**src/rtl/uart_tx_dev.sv**
```systemverilog
// uart_tx_dev: Bridge-mapped 8N1 serial transmitter with byte FIFO and IRQ.
// Define UART_TX_PARITY_EN to add a parity bit (CTRL bit2 selects odd).
module uart_tx_dev #(
  parameter int          FIFO_DEPTH = 4,
  parameter logic [15:0] DIV_RESET  = 16'd434
) (
  input  logic        clk,
  input  logic        reset,
  input  logic [31:2] Addr,
  input  logic        WE,
  input  logic [31:0] Din,
  output logic [31:0] Dout,
  output logic        IRQ,
  output logic        txd
);
  localparam int AW = $clog2(FIFO_DEPTH);
  localparam int CW = AW + 1;

  localparam logic [2:0] IDLE  = 3'd0;
  localparam logic [2:0] START = 3'd1;
  localparam logic [2:0] DATA  = 3'd2;
  localparam logic [2:0] STOP  = 3'd3;
`ifdef UART_TX_PARITY_EN
  localparam logic [2:0] PARITY = 3'd4;
`endif

  logic [2:0]    state;
  logic          en;
  logic          ie;
  logic          podd;
  logic          ovf;
  logic [15:0]   div;
  logic [7:0]    mem [FIFO_DEPTH];
  logic [AW-1:0] wptr;
  logic [AW-1:0] rptr;
  logic [CW-1:0] count;
  logic [7:0]    shifter;
  logic [2:0]    bitcnt;
  logic [15:0]   bcnt;
  logic [15:0]   pm1;
  logic          bit_end;

  logic sel_data;
  logic sel_ctrl;
  logic sel_div;
  logic empty;
  logic full;
  logic push_req;
  logic push;
  logic pop;
  logic [7:0] head;
  logic [3:0] count4;
  logic unused;

  assign sel_data = WE && (Addr[3:2] == 2'd0);
  assign sel_ctrl = WE && (Addr[3:2] == 2'd1);
  assign sel_div  = WE && (Addr[3:2] == 2'd3);

  assign empty    = (count == '0);
  assign full     = (count == CW'(FIFO_DEPTH));
  assign pop      = (state == IDLE) && en && !empty;
  assign push_req = sel_data;
  assign push     = push_req && (!full || pop);
  assign head     = mem[rptr];
  assign count4   = 4'(count);
  assign unused   = ^{Addr[31:4], Din[31:16]};

  // Shorter divisor takes effect at once: a counter already past it ends the bit
  assign pm1     = (div == 16'd0) ? 16'd0 : div - 16'd1;
  assign bit_end = (bcnt >= pm1);

  always_ff @(posedge clk or negedge reset) begin
    if (!reset) begin
      en  <= 1'b0;
      ie  <= 1'b0;
      div <= DIV_RESET;
`ifdef UART_TX_PARITY_EN
      podd <= 1'b0;
`endif
    end else begin
      if (sel_ctrl) begin
        en <= Din[0];
        ie <= Din[1];
`ifdef UART_TX_PARITY_EN
        podd <= Din[2];
`endif
      end
      if (sel_div) div <= Din[15:0];
    end
  end

`ifndef UART_TX_PARITY_EN
  assign podd = 1'b0;
`endif

  always_ff @(posedge clk) begin
    if (push) mem[wptr] <= Din[7:0];
  end

  always_ff @(posedge clk or negedge reset) begin
    if (!reset) begin
      wptr  <= '0;
      rptr  <= '0;
      count <= '0;
      ovf   <= 1'b0;
    end else begin
      if (push) wptr <= wptr + AW'(1);
      if (pop)  rptr <= rptr + AW'(1);
      unique case ({push, pop})
        2'b10:   count <= count + CW'(1);
        2'b01:   count <= count - CW'(1);
        default: count <= count;
      endcase
      if (sel_ctrl)
        ovf <= 1'b0;
      else if (push_req && !push)
        ovf <= 1'b1;
    end
  end

`ifdef UART_TX_PARITY_EN
  logic pbit;

  always_ff @(posedge clk or negedge reset) begin
    if (!reset)
      pbit <= 1'b0;
    else if (pop)
      pbit <= (^head) ^ podd;
  end
`endif

  always_ff @(posedge clk or negedge reset) begin
    if (!reset) begin
      state   <= IDLE;
      txd     <= 1'b1;
      shifter <= 8'd0;
      bitcnt  <= 3'd0;
      bcnt    <= 16'd0;
    end else begin
      bcnt <= bit_end ? 16'd0 : bcnt + 16'd1;
      case (state)
        IDLE: begin
          bcnt <= 16'd0;
          if (pop) begin
            state   <= START;
            shifter <= head;
            txd     <= 1'b0;
            bitcnt  <= 3'd0;
          end
        end
        START: begin
          if (bit_end) begin
            state <= DATA;
            txd   <= shifter[0];
          end
        end
        DATA: begin
          if (bit_end) begin
            if (bitcnt == 3'd7) begin
`ifdef UART_TX_PARITY_EN
              state <= PARITY;
              txd   <= pbit;
`else
              state <= STOP;
              txd   <= 1'b1;
`endif
            end else begin
              shifter <= {1'b0, shifter[7:1]};
              txd     <= shifter[1];
              bitcnt  <= bitcnt + 3'd1;
            end
          end
        end
`ifdef UART_TX_PARITY_EN
        PARITY: begin
          if (bit_end) begin
            state <= STOP;
            txd   <= 1'b1;
          end
        end
`endif
        STOP: begin
          if (bit_end) state <= IDLE;
        end
        default: begin
          state <= IDLE;
          txd   <= 1'b1;
        end
      endcase
    end
  end

  // A DATA write in the same cycle keeps IRQ low instead of pulsing it
  always_ff @(posedge clk or negedge reset) begin
    if (!reset)
      IRQ <= 1'b0;
    else
      IRQ <= ie && empty && (state == IDLE) && !sel_data;
  end

  always_comb begin
    Dout = 32'd0;
    unique case (Addr[3:2])
      2'd0: Dout = 32'd0;
      2'd1: Dout = {29'd0, podd, ie, en};
      2'd2: Dout = {24'd0, count4, ovf, (state != IDLE), full, empty};
      2'd3: Dout = {16'd0, div};
      default: Dout = 32'd0;
    endcase
  end

endmodule

```
**config.mk**
```make
export PLATFORM = ihp-sg13g2
export DESIGN_NAME = uart_tx_dev
export DESIGN_NICKNAME = d
export VERILOG_FILES = /design/src/rtl/uart_tx_dev.sv
export SDC_FILE = /design/constraint.sdc
export NUM_CORES = 1
export LEC_CHECK = 0
export BUFFER_PORTS_ARGS = -buffer_cell sg13g2_buf_4
export CAP_MARGIN = 20
export CORE_UTILIZATION = 30
export DETAILED_ROUTE_END_ITERATION = 16
export HOLD_SLACK_MARGIN = 0.1
export PLACE_DENSITY = 0.54
export SYNTH_ARGS = -nofsm -noshare
export SYNTH_HDL_FRONTEND = slang
export SYNTH_SLANG_ARGS = --single-unit
```
**constraint.sdc**
```tcl
create_clock -name clk -period 2.1 [get_ports clk]
set_clock_uncertainty 0.1 [all_clocks]
set_input_delay 0.105 -clock clk [delete_from_list [all_inputs] [get_ports clk]]
set_output_delay 0.105 -clock clk [all_outputs]
set_load 0.01 [all_outputs]
```
**ihp-sg13g2_excerpts/config.mk**
```make
# Some lines of ihp-sg13g2/config.mk
# The design's config.mk overrides what is set with ?=.
export DONT_USE_CELLS += \
sg13g2_lgcp_1 \
sg13g2_sighold \
sg13g2_slgcp_1 \
sg13g2_dfrbp_2
export IO_PLACER_V ?= Metal2
export IO_PLACER_H ?= Metal3
export MIN_ROUTING_LAYER    ?= Metal2
export MAX_ROUTING_LAYER    ?= Metal5
```
**ihp-sg13g2_excerpts/tech.lef**
```lef
# Some lines of ihp-sg13g2/lef/sg13g2_tech.lef
LAYER Metal2
  TYPE ROUTING ;
  DIRECTION VERTICAL ;
  PITCH 0.48 ;
  WIDTH 0.20 ;
END Metal2
LAYER Metal3
  TYPE ROUTING ;
  DIRECTION HORIZONTAL ;
  PITCH 0.42 ;
  WIDTH 0.20 ;
END Metal3
LAYER Metal4
  TYPE ROUTING ;
  DIRECTION VERTICAL ;
  PITCH 0.48 ;
  WIDTH 0.20 ;
END Metal4
LAYER Metal5
  TYPE ROUTING ;
  DIRECTION HORIZONTAL ;
  PITCH 0.42 ;
  WIDTH 0.20 ;
END Metal5
# Some lines of ihp-sg13g2/lef/sg13g2_stdcell.lef
SITE CoreSite
  CLASS CORE ;
  SIZE 0.48 BY 3.78 ;
END CoreSite
```
**ihp-sg13g2_excerpts/setRC.tcl**
```tcl
# Some lines of ihp-sg13g2/setRC.tcl
# Resistance in kohm and capacitance in pF, per um of wire. Final timing uses extracted values instead.
set_layer_rc -layer Metal2 -resistance 2.53519E-03 -capacitance 1.69121E-04
set_layer_rc -layer Metal3 -resistance 1.54329E-03 -capacitance 1.82832E-04
set_layer_rc -layer Metal4 -resistance 6.31424E-04 -capacitance 1.66454E-04
set_layer_rc -layer Metal5 -resistance 6.84051E-04 -capacitance 8.57431E-05
set_wire_rc -signal -resistance 2.07259E-03 -capacitance 1.73072E-04
set_wire_rc -clock -resistance 2.48603E-03 -capacitance 1.44812E-04
```
**ihp-sg13g2_excerpts/cells.lib**
```liberty
/* Parts of the Liberty data used for synthesis and timing (excerpt, values as in the source).
   Cells: for some kinds of gate, the type with the most total area after synthesis. Some cells of
   the worst setup path after synthesis are included. Some of that path's arcs have their delay
   table, with only the index points near the path's slews and loads. Where several tables fit an
   arc's edges, the slowest sets its delay; tables that set no delay on this path are left out. The
   other tables are samples, cut to their first index points. Other cells, attributes and tables are
   omitted. */
/* ihp-sg13g2/lib/sg13g2_stdcell_typ_1p20V_25C.lib */
library (sg13g2_stdcell_typ_1p20V_25C) {
  delay_model : table_lookup;
  capacitive_load_unit (1,pf);
  leakage_power_unit : "1pW";
  time_unit : "1ns";
  voltage_unit : "1V";
  input_threshold_pct_fall : 50;
  input_threshold_pct_rise : 50;
  nom_temperature : 25;
  nom_voltage : 1.2;
  output_threshold_pct_fall : 50;
  output_threshold_pct_rise : 50;
  slew_lower_threshold_pct_fall : 20;
  slew_lower_threshold_pct_rise : 20;
  slew_upper_threshold_pct_fall : 80;
  slew_upper_threshold_pct_rise : 80;
  operating_conditions (sg13g2_stdcell_typ_1p20V_25C) {
    process : 1;
    temperature : 25;
    voltage : 1.2;
  }
  lu_table_template (TIMING_DELAY_7x7ds1) {
    variable_1 : input_net_transition;
    variable_2 : total_output_net_capacitance;
  }
  power_lut_template (passive_POWER_7x1ds1) {
    variable_1 : input_transition_time;
  }
  cell (sg13g2_a221oi_1) {
    area : 14.5152;
    pin (Y) {
      direction : "output";
      function : "!((A1*A2)+(B1*B2)+C1)";
      max_capacitance : 0.3;
      timing () {
        related_pin : "A2";
        timing_sense : negative_unate;
        timing_type : combinational;
        when : "(A1 * !B1 * !B2 * !C1)";
        cell_fall (TIMING_DELAY_7x7ds1) {
          index_1 ("0.0186, 0.0966, 0.174");
          index_2 ("0.001, 0.0234");
          values ( \
            "0.0552026, 0.155315", \
            "0.0883934, 0.192661", \
            "0.112074, 0.226075" \
          );
        }
      }
    }
    pin (A1) {
      direction : "input";
      capacitance : 0.00296655;
    }
    pin (A2) {
      direction : "input";
      capacitance : 0.00300247;
    }
    pin (B1) {
      direction : "input";
      capacitance : 0.00292453;
    }
    pin (B2) {
      direction : "input";
      capacitance : 0.00302059;
    }
    pin (C1) {
      direction : "input";
      capacitance : 0.0028559;
    }
  }
  cell (sg13g2_buf_1) {
    area : 7.2576;
    cell_leakage_power : 110.317;
    pin (X) {
      direction : "output";
      function : "A";
      max_capacitance : 0.3;
    }
    pin (A) {
      direction : "input";
      capacitance : 0.00226339;
    }
  }
  cell (sg13g2_buf_8) {
    area : 23.5872;
    pin (X) {
      direction : "output";
      function : "A";
      max_capacitance : 2.4;
      timing () {
        related_pin : "A";
        timing_sense : positive_unate;
        timing_type : combinational;
        cell_rise (TIMING_DELAY_7x7ds1) {
          index_1 ("0.0186, 0.0966");
          index_2 ("0.001, 0.1872");
          values ( \
            "0.0558704, 0.128711", \
            "0.0936785, 0.167695" \
          );
        }
      }
    }
    pin (A) {
      direction : "input";
      capacitance : 0.00856578;
    }
  }
  cell (sg13g2_dfrbpq_1) {
    area : 48.9888;
    cell_leakage_power : 510.516;
    pin (Q) {
      direction : "output";
      function : "IQ";
      max_capacitance : 0.3;
    }
    pin (CLK) {
      direction : "input";
      capacitance : 0.00276968;
      internal_power () {
        rise_power (passive_POWER_7x1ds1) {
          index_1 ("0.0186, 0.0966");
          values ( \
            "0.0110468, 0.0106605" \
          );
        }
      }
    }
    pin (D) {
      direction : "input";
      capacitance : 0.00141962;
    }
    pin (RESET_B) {
      direction : "input";
      capacitance : 0.00508666;
    }
    ff (IQ,IQN) {
      clear : "RESET_B'";
      clocked_on : "CLK";
      next_state : "D";
    }
  }
  cell (sg13g2_mux2_1) {
    area : 18.144;
    cell_leakage_power : 246.339;
    pin (X) {
      direction : "output";
      function : "(!S*A0)+(S*A1)";
      max_capacitance : 0.3;
    }
    pin (A0) {
      direction : "input";
      capacitance : 0.00278055;
    }
    pin (A1) {
      direction : "input";
      capacitance : 0.00288461;
    }
    pin (S) {
      direction : "input";
      capacitance : 0.00505031;
    }
  }
  cell (sg13g2_nand2b_2) {
    area : 14.5152;
    pin (Y) {
      direction : "output";
      function : "!(!A_N*B)";
      max_capacitance : 0.6;
      timing () {
        related_pin : "A_N";
        timing_sense : positive_unate;
        timing_type : combinational;
        cell_fall (TIMING_DELAY_7x7ds1) {
          index_1 ("0.0186, 0.0966");
          index_2 ("0.001, 0.0468");
          values ( \
            "0.0842136, 0.188233", \
            "0.122387, 0.226631" \
          );
        }
      }
    }
    pin (A_N) {
      direction : "input";
      capacitance : 0.00219968;
    }
    pin (B) {
      direction : "input";
      capacitance : 0.00561566;
    }
  }
  cell (sg13g2_nor2_1) {
    area : 7.2576;
    cell_leakage_power : 82.9235;
    pin (Y) {
      direction : "output";
      function : "!(A+B)";
      max_capacitance : 0.3;
    }
    pin (A) {
      direction : "input";
      capacitance : 0.00304068;
    }
    pin (B) {
      direction : "input";
      capacitance : 0.00291906;
    }
  }
  cell (sg13g2_nor4_2) {
    area : 21.7728;
    pin (Y) {
      direction : "output";
      function : "!(A+B+C+D)";
      max_capacitance : 0.6;
      timing () {
        related_pin : "B";
        timing_sense : negative_unate;
        timing_type : combinational;
        cell_rise (TIMING_DELAY_7x7ds1) {
          index_1 ("0.0186, 0.0966");
          index_2 ("0.001, 0.0468");
          values ( \
            "0.106402, 0.381209", \
            "0.131772, 0.407908" \
          );
        }
      }
    }
    pin (A) {
      direction : "input";
      capacitance : 0.00575888;
    }
    pin (B) {
      direction : "input";
      capacitance : 0.00571716;
    }
    pin (C) {
      direction : "input";
      capacitance : 0.00567206;
    }
    pin (D) {
      direction : "input";
      capacitance : 0.00553397;
    }
  }
}
```
After elaboration in Yosys (flattened, before gate mapping)
Memories as Yosys holds them, arrays and structs flattened.
Index checks and enable logic that the tools add are counted.
Widths: inputs -> output; s select.

storage, ports and cells
  memories = 1
  bits of input ports = 65
  word-level logic and storage cells = 93
  output and inout port bits = 34
  bits in writable memories = 32
  flip-flop bits (word level) = 58

memory list
  name  depth  width  rd ports  clocked after memory_dff  write ports  RTL line  RTL
  mem   4      8      1         0                         1            33        logic [7:0] mem [FIFO_DEPTH];

operators by class
  muxes and demuxes = 28
  order comparisons = 1
  reduce and logical (&&, ||, !) cells = 26
  bitwise logic cells = 1
  add/subtract/negate cells = 7
  equality and inequality tests = 16

operator list
  operator               number
  $pmux 32 s4            1
  $mux 16                3
  $mux 3                 8
  $mux 8                 3
  $add 16x1->16 const B  1
  $ge 16x16->1           1
  $logic_not 16->1       1
  $pmux 8 s2             1
  $sub 16x1->16 const B  1
  $ne 2x2->1 const B     6
  $pmux 3 s2             2
  $pmux 3 s4             1
  $logic_and 1x1->1      10
  $mux 1                 8
  $reduce_and 4->1       2
  $add 3x1->3 const B    2
  $eq 2x2->1 const B     3
  $eq 3x2->1 const B     2
  $eq 3x3->1 const B     2
  $logic_not 3->1        2
  $reduce_bool 2->1      3
  $reduce_and 5->1       1
  $add 2x1->2 const B    2
  $eq 2x1->1 const B     2
  other kinds (8)        11

Logic depth before layout (Yosys ltp)
  word-level depth = 9
  mapped depth = 14
  mapped depth without buffers = 9

Worst setup path after synthesis
Ideal clock, no wire load.

  path kind = flip-flop to flip-flop
  from = register div[0]
  to = register shifter[6]
  slack = 22 ps
  path buffers = 3
  setup time = 122 ps
  data required time = 1878 ps
  clock period less this slack = 2078 ps
  cell stages (with the launch flop) = 13
  arrival time = 1857 ps
  cells stage by stage = dfrbpq_1 -> buf_8 -> nand2b_2 -> buf_8 -> nor4_2 -> nand4_1 -> a221oi_1 -> nand4_1 -> nor4_2 -> a221oi_1 -> a21oi_2 -> buf_8 -> mux2_1

on the way
  word-level cells in the longest chain between the ends = 5
  elaborated cells between the ends (all ways) = 6
  those cells by class = add/sub (1); order compare (1); eq/ne (1); mux (1); reduce/logical (2)

RTL lines
  item                                                      RTL line  RTL
  start, declared                                           32        logic [15:0] div;
  start signal, assigned                                    88        if (sel_div) div <= Din[15:0];
  $sub 16x1->16 / $logic_not 16->1 (equally long branches)  69        assign pm1 = (div == 16'd0) ? 16'd0 : div - 16'd1;
  $mux 16 *                                                 69
  $ge 16x16->1 *                                            70        assign bit_end = (bcnt >= pm1);
  $ne 2x2->1 (no source line) *                             n/a
  $reduce_and 4->1 (no source line) *                       n/a
  end signal, assigned                                      168       shifter <= {1'b0, shifter[7:1]};
  end, declared                                             37        logic [7:0] shifter;

Mark *: on every way between the ends. The rest lies on a longest branch, timed or not.
A chain may end at the register's enable or synchronous reset.

Worst setup path in the final report
  from = register div[0]
  to = register state[0]

on the way
  word-level cells in the longest chain between the ends = 5
  elaborated cells between the ends (all ways) = 8
  those cells by class = add/sub (1); order compare (1); eq/ne (3); mux (1); reduce/logical (2)

RTL lines
  item                                                      RTL line  RTL
  $sub 16x1->16 / $logic_not 16->1 (equally long branches)  69
  $mux 16 *                                                 69
  $ge 16x16->1 *                                            70
  $ne 2x2->1 (no source line)                               n/a
  $reduce_and 5->1 (no source line) *                       n/a
  end signal, assigned                                      134       state <= IDLE;
  end signal, assigned                                      145       state <= START;
  end signal, assigned                                      153       state <= DATA;
  end, declared                                             27        logic [2:0] state;

Marks and branches as above.

Cells and area after synthesis, for the excerpt's cell types
cells by type
  cell                           number  area of all instances (µm²)
  dfrbpq_1                       89      4360.0
  mux2_1                         63      1143.1
  buf_1                          47      341.1
  nor2_1                         39      283.0
  buf_8                          7       165.1
  a221oi_1                       8       116.1
  nor4_2                         3       65.3
  nand2b_2                       1       14.5
  types not in the excerpt (27)  267     2819.3
  total                          524     9307.6

Worst setup path after synthesis, arc by arc
Ideal clock, no wire load.

launch
  path kind = flip-flop to flip-flop
  clock arrival at the launching flip-flop = 0.0000 ns

arc by arc
  cell      timing arc  edge in and out  input slew (ns)  fanout  load capacitance (pF)  cell delay (ns)  output arrival (ns)
  dfrbpq_1  CLK->Q      rise->fall       0.0000           1       0.0084                 0.1635           0.1635
  buf_8     A->X        fall->fall       0.0358           7       0.0196                 0.0778           0.2413
  nand2b_2  A_N->Y      fall->fall       0.0235           1       0.0084                 0.1035           0.3448
  buf_8     A->X        fall->fall       0.0411           7       0.0261                 0.0826           0.4274
  nor4_2    B->Y        fall->rise       0.0261           9       0.0265                 0.2619           0.6893
  nand4_1   B->Y        rise->fall       0.2792           2       0.0058                 0.1799           0.8692
  a221oi_1  A2->Y       fall->rise       0.1320           1       0.0031                 0.1776           1.0468
  nand4_1   C->Y        rise->fall       0.1124           2       0.0086                 0.1712           1.2180
  nor4_2    A->Y        fall->rise       0.1357           1       0.0030                 0.1575           1.3754
  a221oi_1  A2->Y       rise->fall       0.0927           3       0.0123                 0.1393           1.5148
  a21oi_2   A1->Y       fall->rise       0.1206           1       0.0087                 0.0962           1.6110
  buf_8     A->X        rise->rise       0.0755           8       0.0392                 0.0986           1.7096
  mux2_1    S->X        rise->fall       0.0352           1       0.0014                 0.1470           1.8565

at the end point
  arrival time = 1.8565 ns
  data required time = 1.8781 ns
  slack = 0.0216 ns

==> out/qor.yml <==
status: "finished, violations left"
violations: "fanout limit"
antenna_found_initial: 0
die-area_mm2: 0.0446
cts_buffers: 17
synth_cells: 524
die_y_um: 211
tightest_slew_ps: 635
dpl.cell_count: 606
hold_path_class: "register to register"
cts_tree: "built"
synth.area.top_cells: "dfrbpq_1, mux2_1, buf_1"
start_util: 0.305
grt_pass1_vias: 4237
cp.required_ps: 2180
total_power_mw: 6.45
crit_path_start: "div[0]$_DFFE_PN0P_"
slew-limit-headroom: 0.747
start_kind: "register"
r2r_start: "div[0]$_DFFE_PN0P_"
wl_metal2_um: 9210
path_class: "register to register"
coreArea_mm2: 0.0305
powerDensity_mw_per_mm2: 561
slowest_delay_ps: 240
setup_viol: 0
hold_ws_ps: 197
rsz0062_at_grt: "yes"
fin_crit_sh: 0.980
fin_util: 0.376
cts_root_buffer: "buf_8"
fin_area_mm2: 0.0115
insertion_delay_ps: 300
track_usage: 0.0541
nWellTaps: 0
critical_path.cell_chain: "nand2b_2 > nor4_2 > buf_4 > a21oi_2 > o21ai_1 > nand4_1 > nor4_2 > a221oi_1 > buf_4 > buf_8 > buf_2 > or3_1 > nand3_1"
grt_max_degree: 17
worstSetupEndpointType: "register"
cts_sinks: 89
drcViolationCount: 0
metal4WireLength_um: 571
drv_cap: 0
synthFlopType: "dfrbpq_1"
wl_metal3_um: 8080
dp_hpwl_um: 13200
drt_wl_total_um: 17900
ios: 99
nets: 722
crit_family: "simple AND/OR/NAND/NOR gates"
max_freq_mhz: 486
yosysMostFrequentCell: "dfrbpq_1"
clockBufferDepth: 2
arrival_ps: 2130
hp-start: "ovf$_DFFE_PN0P_"
yosysWarningCount: 1
multiInputGateArea_mm2: 0.00431
h-tree-depth: 4
vias_per_cell: 6.05
slowest_stage: "nor4_2"
synth.yosys.seq_area_share: 0.468
place_congestion: 0.485
syn_area_per_cell_um2: 17.8
slew_viol_final: 0
final_layout_size_suffix_gt1_frac: 0.145
peakVddDrop_uv: 5060
layout.cells.non_filler: 662
port_buffers: 38
overflow: 0
yosysUniqueCellTypes: 35
fanout_violations: 1
vias: 4005
fillers: 1908
drtIter0Drc: 227
netlist_area_mm2: 0.00931
synth_top_area_frac: 0.468
clkSlewWorstSetupHoldPaths_ps: 30
synthToLayoutAreaGrowth_pct: 23.5
yosys.area.top_type: "dfrbpq_1"
grt_pass1_wl_um: 27800
timing.final.crit_period_ps: 2060
ys_seq_elements: 89
path_max_fanout: 8
antenna_cells: 0
ys_top_cells_by_count: "dfrbpq_1, mux2_1, buf_1, nor2_1, nand2_1"
dr.pass1.iters: 4
finalHoldViolCount: 0
cp_num_buf_inv: 4
avgRoutedWirePerCell_um: 27.0
die-width_um: 211
drtAntennaViolNets: 0
std_cell_rows: 46
regArea_mm2: 0.00436
p_leak_nw: 1270
placedInstanceArea_mm2: 0.0101
[kinds of logic (layout without fill, tap and decap cells)]
group | count (synthesis) | in the layout | synth area share
compound gates | 72 | 72 | 0.0783
xor+xnor | 25 | 25 | 0.0390
buf+inv | 81 | 173 | 0.0770
flops | 89 | 89 | 0.468
mux | 71 | 71 | 0.156
other cells | 2 | 48 | 0.00156
simple gates | 184 | 184 | 0.180
[area by class of cell]
type | count | share of cell area
Tie cell | 48 | 0.0303
Multi-Input combinational cell | 352 | 0.375
Clock buffer | 17 | 0.0652
Clock inverter | 7 | 0.00331
Timing Repair Buffer | 129 | 0.137
Sequential cell | 89 | 0.379
Inverter | 20 | 0.00947
[sequential cells by signal, summed over array words and instances, names as in the netlist, 2 cells and up]
signal	count
bcnt	16
bitcnt	3
count	3
div	16
mem	32
rptr	2
shifter	8
state	2
wptr	2
[path summary, 6_finish.rpt]
kind,to,cells after the start,slack (ps)
max,state[0]$_DFFE_PN0P_,13,40
min,ovf$_DFFE_PN0P_,2,200
max reg2reg,state[0]$_DFFE_PN0P_,13,40
min reg2reg,ovf$_DFFE_PN0P_,2,200
max in group asynchronous,div[7]$_DFFE_PN1P_,4,1070
min in group asynchronous,bcnt[15]$_DFF_PN0_,2,270
[stage by stage]
stage                     setup WS (ps)  setup TNS, ps
final                              42.6              0
after global routing               -104          -1760
after CTS                          1.17              0
after floorplan                    21.6              0
after detailed placement          -26.9          -73.4
after global placement            -9.75          -9.75
[cell usage in the layout, fill, tap and decap left out, drive strengths merged, types with 13 or more instances in the layout]
master,count
nor2,39
buf,124
xnor2,19
a21oi,25
inv,27
nand2b,21
tielo,16
tiehi,32
nand2,32
mux2,63
nand3,13
o21ai,28
nor3,13
dlygate4sd3,22
and2,16
dfrbpq,89
[tightest hold or removal path: stages, from the launching register on]
cell,delay [ps]
dfrbpq_1,180
a21oi_1,50
a21oi_1,30
[power breakdown]
part           internal [mW]  switching [mW]
sequential              3.05           0.268
clock                   1.15           0.545
combinational          0.864           0.574
total                   5.06            1.39
[routing by layer]
layer | GRT usage | vias to the layer above | part of all wire
Metal5 | 0 | - | 0
Metal4 | 0 | 0 | 0.032
Metal3 | 0.0881 | 80 | 0.45
Metal2 | 0.133 | 1844 | 0.52
Metal1 | - | 2081 | -
[what timing repair did]
action / in CTS / in global routing
gates resized for setup: 5 / 25
setup buffers: 7 / 3
hold endpoints to repair: 56 / 0
gates cloned: 0 / 0
hold buffers: 22 / 0
pin swaps: 9 / 22
endpoints found under the setup margin: 11 / 30
No activity file was read; power rests on OpenSTA's default activity.
